==> src/rtl/sum3_mean_divider_if.sv <==
// Handshake bundle between the three-operand adder, the mean divider and its consumer.
// The slave modport is the divider's view; the master modport is the surrounding logic's view.
interface sum3_mean_divider_if #(
    parameter int OP_W = 4
);
    localparam int TW = OP_W + 2;

    logic [OP_W:0]   in_total_sum;
    logic            in_total_carry;
    logic            in_valid;
    logic            in_ready;
    logic [TW-1:0]   out_quotient;
    logic [1:0]      out_remainder;
    logic            out_over_range;
    logic            out_valid;
    logic            out_ready;

    modport slave (
        input  in_total_sum,
        input  in_total_carry,
        input  in_valid,
        output in_ready,
        output out_quotient,
        output out_remainder,
        output out_over_range,
        output out_valid,
        input  out_ready
    );

    modport master (
        output in_total_sum,
        output in_total_carry,
        output in_valid,
        input  in_ready,
        input  out_quotient,
        input  out_remainder,
        input  out_over_range,
        input  out_valid,
        output out_ready
    );
endinterface

==> src/rtl/sum3_mean_divider.sv <==
// Recovers the per-operand mean of a three-operand adder total: quotient and remainder of
// total/3 via a bit-serial restoring divider, plus a flag for totals no three operands can reach.
module sum3_mean_divider #(
    parameter int OP_W = 4
) (
    input  logic                    clk,
    input  logic                    rst_n,
    sum3_mean_divider_if.slave      bus,
    output logic [1:0]              dbg_state
);
    localparam int TW = OP_W + 2;
    localparam int CW = $clog2(TW + 1);
    localparam logic [TW-1:0] MAX_SUM = TW'(3 * ((1 << OP_W) - 1));

    // Valid/ready: a transfer happens on a rising edge where valid and ready are both 1;
    // the producer holds its data and valid until then, and ready never depends on valid.
    typedef enum logic [1:0] {IDLE, CALC, DONE} state_t;

    state_t         state_q, state_d;
    logic [TW-1:0]  dividend_q, dividend_d;
    logic [2:0]     pr_q, pr_d;
    logic [TW-1:0]  quot_q, quot_d;
    logic [CW-1:0]  cnt_q, cnt_d;
    logic           ovr_q, ovr_d;
    logic [TW-1:0]  out_quotient_q, out_quotient_d;
    logic [1:0]     out_remainder_q, out_remainder_d;
    logic           out_over_range_q, out_over_range_d;
    logic           out_valid_q, out_valid_d;
    logic           in_ready_q, in_ready_d;

    logic [TW-1:0]  total;
    logic [2:0]     pr_shift;
    logic [2:0]     pr_step;
    logic           step_ge;

    assign total = {bus.in_total_carry, bus.in_total_sum};

    always_comb begin
        state_d          = state_q;
        dividend_d       = dividend_q;
        pr_d             = pr_q;
        quot_d           = quot_q;
        cnt_d            = cnt_q;
        ovr_d            = ovr_q;
        out_quotient_d   = out_quotient_q;
        out_remainder_d  = out_remainder_q;
        out_over_range_d = out_over_range_q;
        out_valid_d      = out_valid_q;

        // The partial remainder stays below 3, so the shifted value is at most 5 and fits in 3 bits.
        pr_shift = {pr_q[1:0], dividend_q[TW-1]};
        step_ge  = (pr_shift >= 3'd3);
        pr_step  = step_ge ? (pr_shift - 3'd3) : pr_shift;

        case (state_q)
            IDLE: begin
                if (bus.in_valid && in_ready_q) begin
                    state_d    = CALC;
                    dividend_d = total;
                    pr_d       = 3'd0;
                    quot_d     = '0;
                    cnt_d      = CW'(TW);
                    ovr_d      = (total > MAX_SUM);
                end
            end
            CALC: begin
                pr_d       = pr_step;
                quot_d     = {quot_q[TW-2:0], step_ge};
                dividend_d = dividend_q << 1;
                cnt_d      = cnt_q - CW'(1);
                if (cnt_q == CW'(1)) begin
                    state_d          = DONE;
                    out_quotient_d   = {quot_q[TW-2:0], step_ge};
                    out_remainder_d  = pr_step[1:0];
                    out_over_range_d = ovr_q;
                    out_valid_d      = 1'b1;
                end
            end
            DONE: begin
                if (bus.out_ready) begin
                    state_d     = IDLE;
                    out_valid_d = 1'b0;
                end
            end
            default: state_d = IDLE;
        endcase

        in_ready_d = (state_d == IDLE);
    end

    always_ff @(posedge clk or negedge rst_n) begin
        if (!rst_n) begin
            state_q          <= IDLE;
            dividend_q       <= '0;
            pr_q             <= 3'd0;
            quot_q           <= '0;
            cnt_q            <= '0;
            ovr_q            <= 1'b0;
            out_quotient_q   <= '0;
            out_remainder_q  <= 2'd0;
            out_over_range_q <= 1'b0;
            out_valid_q      <= 1'b0;
            in_ready_q       <= 1'b1;
        end else begin
            state_q          <= state_d;
            dividend_q       <= dividend_d;
            pr_q             <= pr_d;
            quot_q           <= quot_d;
            cnt_q            <= cnt_d;
            ovr_q            <= ovr_d;
            out_quotient_q   <= out_quotient_d;
            out_remainder_q  <= out_remainder_d;
            out_over_range_q <= out_over_range_d;
            out_valid_q      <= out_valid_d;
            in_ready_q       <= in_ready_d;
        end
    end

    assign bus.in_ready       = in_ready_q;
    assign bus.out_quotient   = out_quotient_q;
    assign bus.out_remainder  = out_remainder_q;
    assign bus.out_over_range = out_over_range_q;
    assign bus.out_valid      = out_valid_q;
    assign dbg_state          = state_q;
endmodule

==> src/flat_wrapper.sv <==
// flat-port wrapper written by rule: the top's interface ports become plain ports
module sum3_mean_divider_flat 
#(
    parameter int OP_W = 4
)
  (clk, rst_n, dbg_state, bus_in_total_sum, bus_in_total_carry, bus_in_valid, bus_in_ready, bus_out_quotient, bus_out_remainder, bus_out_over_range, bus_out_valid, bus_out_ready);
  sum3_mean_divider_if #(.OP_W(OP_W)) bus_i ();
  input  logic clk;
  input  logic rst_n;
  output logic [1:0] dbg_state;
  input wire logic [$bits(bus_i.in_total_sum)-1:0] bus_in_total_sum;
  input wire logic [$bits(bus_i.in_total_carry)-1:0] bus_in_total_carry;
  input wire logic [$bits(bus_i.in_valid)-1:0] bus_in_valid;
  output wire logic [$bits(bus_i.in_ready)-1:0] bus_in_ready;
  output wire logic [$bits(bus_i.out_quotient)-1:0] bus_out_quotient;
  output wire logic [$bits(bus_i.out_remainder)-1:0] bus_out_remainder;
  output wire logic [$bits(bus_i.out_over_range)-1:0] bus_out_over_range;
  output wire logic [$bits(bus_i.out_valid)-1:0] bus_out_valid;
  input wire logic [$bits(bus_i.out_ready)-1:0] bus_out_ready;
  assign bus_i.in_total_sum = bus_in_total_sum;
  assign bus_i.in_total_carry = bus_in_total_carry;
  assign bus_i.in_valid = bus_in_valid;
  assign bus_in_ready = bus_i.in_ready;
  assign bus_out_quotient = bus_i.out_quotient;
  assign bus_out_remainder = bus_i.out_remainder;
  assign bus_out_over_range = bus_i.out_over_range;
  assign bus_out_valid = bus_i.out_valid;
  assign bus_i.out_ready = bus_out_ready;
  sum3_mean_divider #(.OP_W(OP_W)) u_core (.clk(clk), .rst_n(rst_n), .bus(bus_i), .dbg_state(dbg_state));
endmodule
==> config.mk <==
export PLATFORM = asap7
export DESIGN_NAME = sum3_mean_divider_flat
export DESIGN_NICKNAME = d
export VERILOG_FILES = /design/src/rtl/sum3_mean_divider_if.sv /design/src/rtl/sum3_mean_divider.sv /design/src/flat_wrapper.sv
export SDC_FILE = /design/constraint.sdc
export NUM_CORES = 1
export LEC_CHECK = 0
export BUFFER_PORTS_ARGS = -buffer_cell BUFx4_ASAP7_75t_R
export CORE_ASPECT_RATIO = 2
export CORE_MARGIN = 1.5
export CORE_UTILIZATION = 51
export CORNER = WC
export CTS_CLUSTER_DIAMETER = 8
export CTS_CLUSTER_SIZE = 30
export DETAILED_ROUTE_END_ITERATION = 12
export GPL_TIMING_DRIVEN = 0
export PLACE_DENSITY_LB_ADDON = 0.15
export SYNTH_ARGS = -nofsm -noshare
export SYNTH_HDL_FRONTEND = slang
export SYNTH_SLANG_ARGS = --single-unit
export TNS_END_PERCENT = 50
==> constraint.sdc <==
# times in ps, capacitances in fF
create_clock -name clk -period 319 [get_ports clk]
set_input_delay 47.85 -clock clk [delete_from_list [all_inputs] [get_ports clk]]
set_output_delay 47.85 -clock clk [all_outputs]
set_load 5 [all_outputs]
==> impl_metrics.toml, run 1 <==
[detailed_routing]
drc = 0
drtAntennaViolNets = 0
routed-via-count = 1628
first_pass_iters = 2
drt-initial-drc-count = 21
wl_um = 453
routed_via_density = 5.56
wl_per_cell_um = 1.55

[floorplanning]
num_rows = 34
die_w_um = 7.66
die_h_um = 12.3
core_area_sq_um = 42.6
ios = 23
fp.dieArea_sq_um = 94.3
start_util = 0.519

[synthesis]
yosysSeqAreaShare = 0.514
synth-simple-area-share = 0.156
synthXorXnorAreaFrac = 0
synth_compound_area_frac = 0.218
avgSynthCellArea_sq_um = 0.151
synth_cells = 147
synthArstFlopShare = 1.00
synth_cell_types = 28
synth-main-ff-cell = "DFFASRHQNx1"
yosys_warnings = 1
ys_seq_elements = 30
synth-adder-area-share = 0
synth_comb_area_leader = "compound AO/OA/AOI/OAI gates"
syn_area_sq_um = 22.1

[finish]
syn2layout_area_growth_pct = 40.5
final_cell_mix = "DFFASRHQNx1, TIEHIx1, INVx1, BUFx4, BUFx2"
drive_gt1_frac = 0.413
nNetsFinal = 235
num_antenna_cells = 0
fillers = 225

[global_routing]
grt_pass1_vias = 1595
overflow = 0
grt_max_degree = 31
grt_usage = 0.0602
grt_pass1_wl_um = 730

[timing]
drv_slew = 0
finalHoldViolations = 0
holdWs_ps = 7.65
fin_crit_ps = 340
relSlewSlack = 0.657
setup_violations = 18
setup_tns_ps = -158
max_freq_ghz = 2.94
rsz0062_at_grt = "true"
setup_ws_ps = -20.7
tightest_slew_ps = 110
clock-skew-final_ps = 5.70
finalCritPeriodShare = 1.07

[placement]
place_ws_ps = -33.3
gp_congestion = 0.524
dpl.hpwl_um = 320
port-buffer-count = 22

[clock_network]
numCtsBuffers = 5
path_clk_slew_ps = 43
htree_levels = 2
cts_tree = "done"
cts_root_buffer = "BUFx2"
clkLatencyLatePin_ps = 74
clock-sinks = 30
clk_path_buf_depth = 2

[critical_path]
rrSetupSlack_ps = -21
required_ps = 366
crit-reg2reg-launch = "u_core.dbg_state[0]$_DFF_PN0_"
crit_fanout = 4
cp-start-kind = "flip-flop"
timing.rr.end = "u_core.bus.out_remainder[0]$_DFFE_PN0P_"
crit_type = "reg -> reg"
rr_worst_depth = 5
cp.arrival_ps = 387
cp-end-kind = "flip-flop"

[job]
cap_violations = 0

[outcome]
outcome = "finished with violations"
violations = "setup timing"

[power]
finalPower_mw = 0.575
p_leak_nw = 329
powerDensity_mw_per_mm2 = 18500
vdd_drop_max_v = 0.00603

[min_path]
min_path_type = "in -> async"
through the flow:
| step | area, sq um | utilization | cells |
|---|---|---|---|
| floorplan | 23.6 | - | 176 |
| global placement | 27.8 | 0.652 | 266 |
| detailed placement | 27.8 | 0.652 | 266 |
| CTS | 30.5 | 0.716 | 290 |
| global route | 31.1 | 0.729 | 293 |
| finish | 31.1 | 0.729 | 293 |
area by class of cell:
cell class / count / area (sq um) / share of cell area
repair buffers: 43 / 4.75 / 0.153
plain buffers: 9 / 1.25 / 0.0403
inverters: 26 / 1.27 / 0.0408
clock buffers: 7 / 0.773 / 0.0249
multi-input cells: 80 / 8.37 / 0.269
well taps: 68 / 1.98 / 0.0638
tie cells: 30 / 1.31 / 0.0422
flip-flops and latches: 30 / 11.4 / 0.366
kinds of logic (layout without fill, tap and decap cells):
family	after synthesis	count (layout)
buffers and inverters	36	85
AOI/OAI and AO/OA	46	46
other	1	30
DFF	30	30
and+or+nand+nor	34	34
timing repair:
item                                    CTS  global route
gates resized for setup                  12             6
pin swaps                                 9             3
endpoints found under the hold margin    30             0
hold buffers                              1             0
cloned                                    1             0
setup buffers                            16             3
endpoints found under the setup margin   29            23
worst max-delay path: stages, from the launching register on:
cell and delay [ps]:
DFFASRHQNx1 112, BUFx3 42, OR5x1 75, BUFx6f 35, NAND2x1 15, OA21x2 34
power breakdown:
part	total, mW	internal, mW	switching [mW]
combinational	0.340	0.184	0.155
clock	0.0618	0.0330	0.0289
sequential	0.173	0.145	0.0277
sequential cells by signal (all words and copies together) (netlist names):
name and flops:
u_core.bus.in_ready 1, u_core.bus.out_over_range 1, u_core.bus.out_quotient 6, u_core.bus.out_remainder 2
u_core.bus.out_valid 1, u_core.cnt_q 3, u_core.dbg_state 2, u_core.dividend_q 6
u_core.ovr_q 1, u_core.pr_q 2, u_core.quot_q 5
worst max path at each step:
| stage | startpoint | endpoint | slack, ps | cells after the start |
|---|---|---|---|---|
| 2_1_floorplan | u_core.dbg_state[1]$_DFF_PN0_ | u_core.bus.out_remainder[0]$_DFFE_PN0P_ | -12 | 5 |
| 3_3_place_gp | u_core.dbg_state[1]$_DFF_PN0_ | u_core.dividend_q[4]$_DFFE_PN0P_ | -28 | 5 |
| 3_5_place_dp | u_core.dbg_state[1]$_DFF_PN0_ | u_core.dividend_q[4]$_DFFE_PN0P_ | -33 | 5 |
| 4_1_cts | u_core.dbg_state[0]$_DFF_PN0_ | u_core.bus.out_remainder[0]$_DFFE_PN0P_ | -19 | 5 |
| 5_1_grt | u_core.dbg_state[0]$_DFF_PN0_ | u_core.bus.out_remainder[0]$_DFFE_PN0P_ | -23 | 5 |
| 6_report | u_core.dbg_state[0]$_DFF_PN0_ | u_core.bus.out_remainder[0]$_DFFE_PN0P_ | -21 | 5 |
synth_stat cells, types with 3 or more instances:
cell / instances / area, sq um
OA21x2: 16 / 1.63
OAI22x1: 5 / 0.729
OR3x1: 6 / 0.525
BUFx3: 4 / 0.350
NAND2x1: 9 / 0.787
DFFASRHQNx1: 30 / 11.4
OA211x2: 3 / 0.350
BUFx6f: 3 / 0.437
AND3x1: 9 / 0.787
AO21x1: 16 / 1.40
INVx1: 22 / 0.962
per-layer routing:
layer  vias to the layer above  global-route usage  wire [um]
M7                           -                   0          0
M1                         615                   -          -
M3                          93               0.146        273
M2                         895               0.103        130
M4                          25              0.0188         31
M6                           0                   0          0
M5                           0              0.0203         17
Power figures use the tool's default switching activity.
==> run 2: changes to the inputs <==
Settings changed: CORE_UTILIZATION 51 to 61.
Clock period 319 ps to 400 ps, I/O delays scaled along.
==> impl_metrics.toml, run 2 (same netlist as run 1, synthesis figures left out) <==
[outcome]
outcome = "finished clean"

[critical_path]
crit_type = "reg -> out"
cp.arrival_ps = 321
crit_end = "dbg_state[0]"
crit_fanout = 10
cp-start-kind = "flip-flop"
timing.rr.end = "u_core.bus.out_quotient[4]$_DFFE_PN0P_"
cp-startpoint = "u_core.dbg_state[0]$_DFF_PN0_"
cp-end-kind = "output pin"
required_ps = 340
crit-reg2reg-launch = "u_core.cnt_q[0]$_DFFE_PN0P_"
rr_worst_depth = 4
rrSetupSlack_ps = 31

[timing]
fin_crit_ps = 381
setup_violations = 0
max_freq_ghz = 2.62
finalCritPeriodShare = 0.953
holdWs_ps = 19.7
tightest_slew_ps = 108
clock-skew-final_ps = 6.50
finalHoldViolations = 0
rsz0062_at_grt = "false"
drv_slew = 0
relSlewSlack = 0.663
setup_tns_ps = 0

[detailed_routing]
routed_via_density = 5.83
wl_per_cell_um = 1.56
drtAntennaViolNets = 0
drt-initial-drc-count = 49
drc = 0
wl_um = 417
routed-via-count = 1562
first_pass_iters = 2

[global_routing]
busiest_layer = "M3"
grt_usage = 0.0654
grt_use_m3 = 0.156
grt_pass1_vias = 1523
grt_pass1_wl_um = 693
m4_usage = 0.0210
overflow = 0
grt.m2_usage = 0.113
grt_max_degree = 31

[clock_network]
cts_tree = "done"
clock-sinks = 30
numCtsBuffers = 5
clk_path_buf_depth = 2
path_clk_slew_ps = 42
htree_levels = 2
clkLatencyLatePin_ps = 73
cts_root_buffer = "BUFx2"

[floorplanning]
core_area_sq_um = 35.3
start_util = 0.628
die_h_um = 11.5
num_rows = 31
die_w_um = 7.26
ios = 23
fp.dieArea_sq_um = 83.6

[power]
powerDensity_mw_per_mm2 = 14600
p_leak_nw = 267
finalPower_mw = 0.412
vdd_drop_max_v = 0.00427

[finish]
final_cell_mix = "DFFASRHQNx1, TIEHIx1, INVx1, BUFx4"
nNetsFinal = 216
fillers = 158
syn2layout_area_growth_pct = 27.9
fin_cells = 268
drive_gt1_frac = 0.340
num_antenna_cells = 0

[placement]
port-buffer-count = 22
dpl.hpwl_um = 321
gp_congestion = 0.567
dp_cells = 260

[min_path]
min_path_type = "in -> async"

[job]
cap_violations = 0
run 2: cell count changes in the layout (fill, tap and decap cells not counted), moves of 2 or more:
cell,delta
BUFx4,+2
BUFx6f,-8
BUFx12f,-3
BUFx2,-9
run 2: how the worst min path moves through the flow:
stage / startpoint / endpoint / slack, ps / depth (start not counted)
after floorplan: rst_n / u_core.bus.in_ready$_DFF_PN1_ / 17 / 0
after global placement: u_core.bus.out_valid$_DFFE_PN0P_ / u_core.bus.out_valid$_DFFE_PN0P_ / 82 / 1
after detailed placement: u_core.bus.out_valid$_DFFE_PN0P_ / u_core.bus.out_valid$_DFFE_PN0P_ / 85 / 1
after CTS: rst_n / u_core.bus.out_quotient[0]$_DFFE_PN0P_ / 19 / 2
after global routing: bus_in_total_sum[0] / u_core.dividend_q[0]$_DFFE_PN0P_ / 16 / 2
final: rst_n / u_core.bus.out_quotient[0]$_DFFE_PN0P_ / 20 / 2
run 2: worst max-delay path, stage by stage (launching register included):
cell and delay [ps]:
DFFASRHQNx1 128, INVx3 38, BUFx12f 36, BUFx4 44
run 2: final cells by class:
type | count | area [sq um] | share of cell area
Sequential cell | 30 | 11.4 | 0.402
Multi-Input combinational cell | 80 | 8.28 | 0.293
Timing Repair Buffer | 23 | 2.32 | 0.0819
Tap cell | 62 | 1.81 | 0.0639
Tie cell | 30 | 1.31 | 0.0464
Inverter | 26 | 1.24 | 0.0438
Buffer | 10 | 1.20 | 0.0422
Clock buffer | 7 | 0.773 | 0.0273
run 2: per-layer routing:
layer / routed length [um] / share of wire
M2: 126 / 0.30
M7: 0 / 0
M5: 12 / 0.029
M6: 0 / 0
M3: 251 / 0.60
M4: 25 / 0.060
run 2: metrics by stage:
stage / area, sq um / worst slack [ps] / utilization
finish: 28.3 / 18.9 / 0.803
CTS: 28.3 / 21.3 / 0.803
global route: 28.3 / 7.35 / 0.803
floorplan: 23.4 / 63.9 / -
detailed placement: 27.5 / 42.6 / 0.779
global placement: 27.5 / 45.5 / 0.779
run 2: power by group:
part	internal, mW	switching (mW)	leakage, nW
clock	0.0263	0.0219	13.2
sequential	0.116	0.0253	69.9
combinational	0.112	0.110	184
total	0.254	0.158	267
run 2: timing repair:
action | 4_1_cts | 5_1_grt
hold endpoints to repair | 26 | 0
setup buffers | 0 | 0
hold buffers | 1 | 0
gates resized for setup | 0 | 0
==> run 3: changes to the inputs <==
Settings changed: CORE_ASPECT_RATIO 2 to 1.2.
==> impl_metrics.toml, run 3 (same netlist as run 1, synthesis figures left out) <==
[detailed_routing]
drc = 0
wl_per_cell_um = 1.54
wl_um = 389
routed_via_density = 6.09
wl_m2_um = 121
wl_m4_um = 38
drtAntennaViolNets = 0
routed-via-count = 1542
drt-initial-drc-count = 40
first_pass_iters = 2
dr_wl_m3_um = 219

[critical_path]
cp.arrival_ps = 313
crit_slowest_cell = "DFFASRHQNx1"
cp-start-kind = "flip-flop"
cp_slowest_stage_delay_ps = 125
cp-end-kind = "output pin"
crit_fanout = 10
required_ps = 340
path_cells = "INVx3 > BUFx12f > BUFx4"
crit_type = "reg -> out"

[timing]
finalCritPeriodShare = 0.932
max_freq_ghz = 2.68
rsz0062_at_grt = "false"
setup_violations = 0
relSlewSlack = 0.664
setup_ws_ps = 27.1
holdWs_ps = 19.0
fin_crit_ps = 373
drv_slew = 0
setup_tns_ps = 0
clock-skew-final_ps = 7.32
tightest_slew_ps = 108
finalHoldViolations = 0

[power]
p_leak_nw = 267
powerDensity_mw_per_mm2 = 14700
vdd_drop_max_v = 0.0103

[clock_network]
clock-sinks = 30
clk_path_buf_depth = 2
post_cts.repair.setup_buffers = 0
path_clk_slew_ps = 44
cts_resized = 0
cts_tree = "done"
cts_root_buffer = "BUFx2"
hold_buffers = 1
numCtsBuffers = 5
clkLatencyLatePin_ps = 74
htree_levels = 2

[outcome]
outcome = "finished clean"

[job]
cap_violations = 0

[finish]
regArea_sq_um = 11.4
syn2layout_area_growth_pct = 26.0
fillers = 157
multi_input_area_sq_um = 8.28
nNetsFinal = 216
drive_gt1_frac = 0.343
final_cell_mix = "DFFASRHQNx1, TIEHIx1, INVx1, BUFx4"
fin_cells = 253
num_antenna_cells = 0

[floorplanning]
start_util = 0.653
fp.dieArea_sq_um = 81.6
core_area_sq_um = 33.9
ios = 23
die_w_um = 8.50
num_rows = 23
die_h_um = 9.60

[global_routing]
grt_pass1_vias = 1440
overflow = 0
grt_pass1_wl_um = 644
grt_usage = 0.0630
grt_max_degree = 31

[placement]
dpl.hpwl_um = 289
gp_congestion = 0.506
dp_cells = 244
place_ws_ps = 48.1
port-buffer-count = 22

[min_path]
min_path_type = "in -> async"
run 3: per-layer routing:
| metal | GRT usage | part of all wire |
|---|---|---|
| M2 | 0.127 | 0.31 |
| M3 | 0.134 | 0.56 |
| M4 | 0.0270 | 0.098 |
| M6 | 0 | 0 |
| M7 | 0 | 0 |
| M5 | 0.0176 | 0.026 |
run 3: metrics by stage:
step,total power [mW],utilization,area (sq um)
finish,0.411,0.823,27.9
global route,0.425,0.823,27.9
CTS,0.411,0.823,27.9
detailed placement,0.362,0.797,27.0
global placement,0.358,0.797,27.0
floorplan,0.316,-,23.4
run 3: power breakdown:
part	internal [mW]	switching [mW]	total [mW]
sequential	0.116	0.0248	0.141
clock	0.0265	0.0227	0.0492
combinational	0.112	0.109	0.221
total	0.254	0.156	0.411
run 3: area by class of cell:
cell class | instances | share of cell area
Sequential cell | 30 | 0.408
Timing Repair Buffer | 23 | 0.0832
Inverter | 26 | 0.0445
Buffer | 10 | 0.0429
Tap cell | 46 | 0.0481
Clock buffer | 8 | 0.0293
Multi-Input combinational cell | 80 | 0.297
Tie cell | 30 | 0.0471
run 3: path summary, 6_finish.rpt:
kind | start | end | slack, ps | depth (start not counted)
max in group asynchronous | rst_n | u_core.bus.in_ready$_DFF_PN1_ | 314 | 2
min in group clk | bus_in_total_sum[0] | u_core.dividend_q[0]$_DFFE_PN0P_ | 23 | 2
setup reg to reg | u_core.dbg_state[0]$_DFF_PN0_ | u_core.bus.out_quotient[4]$_DFFE_PN0P_ | 40 | 4
setup / recovery | u_core.dbg_state[0]$_DFF_PN0_ | dbg_state[0] | 27 | 3
hold reg to reg | u_core.bus.out_valid$_DFFE_PN0P_ | u_core.bus.out_valid$_DFFE_PN0P_ | 82 | 1
hold / removal | rst_n | u_core.bus.out_quotient[0]$_DFFE_PN0P_ | 19 | 2
run 3: worst max-delay path: cells and delay by family (launching register included):
kind | cells | cell delay, ps
DFF | 1 | 125
buffers and inverters | 3 | 114
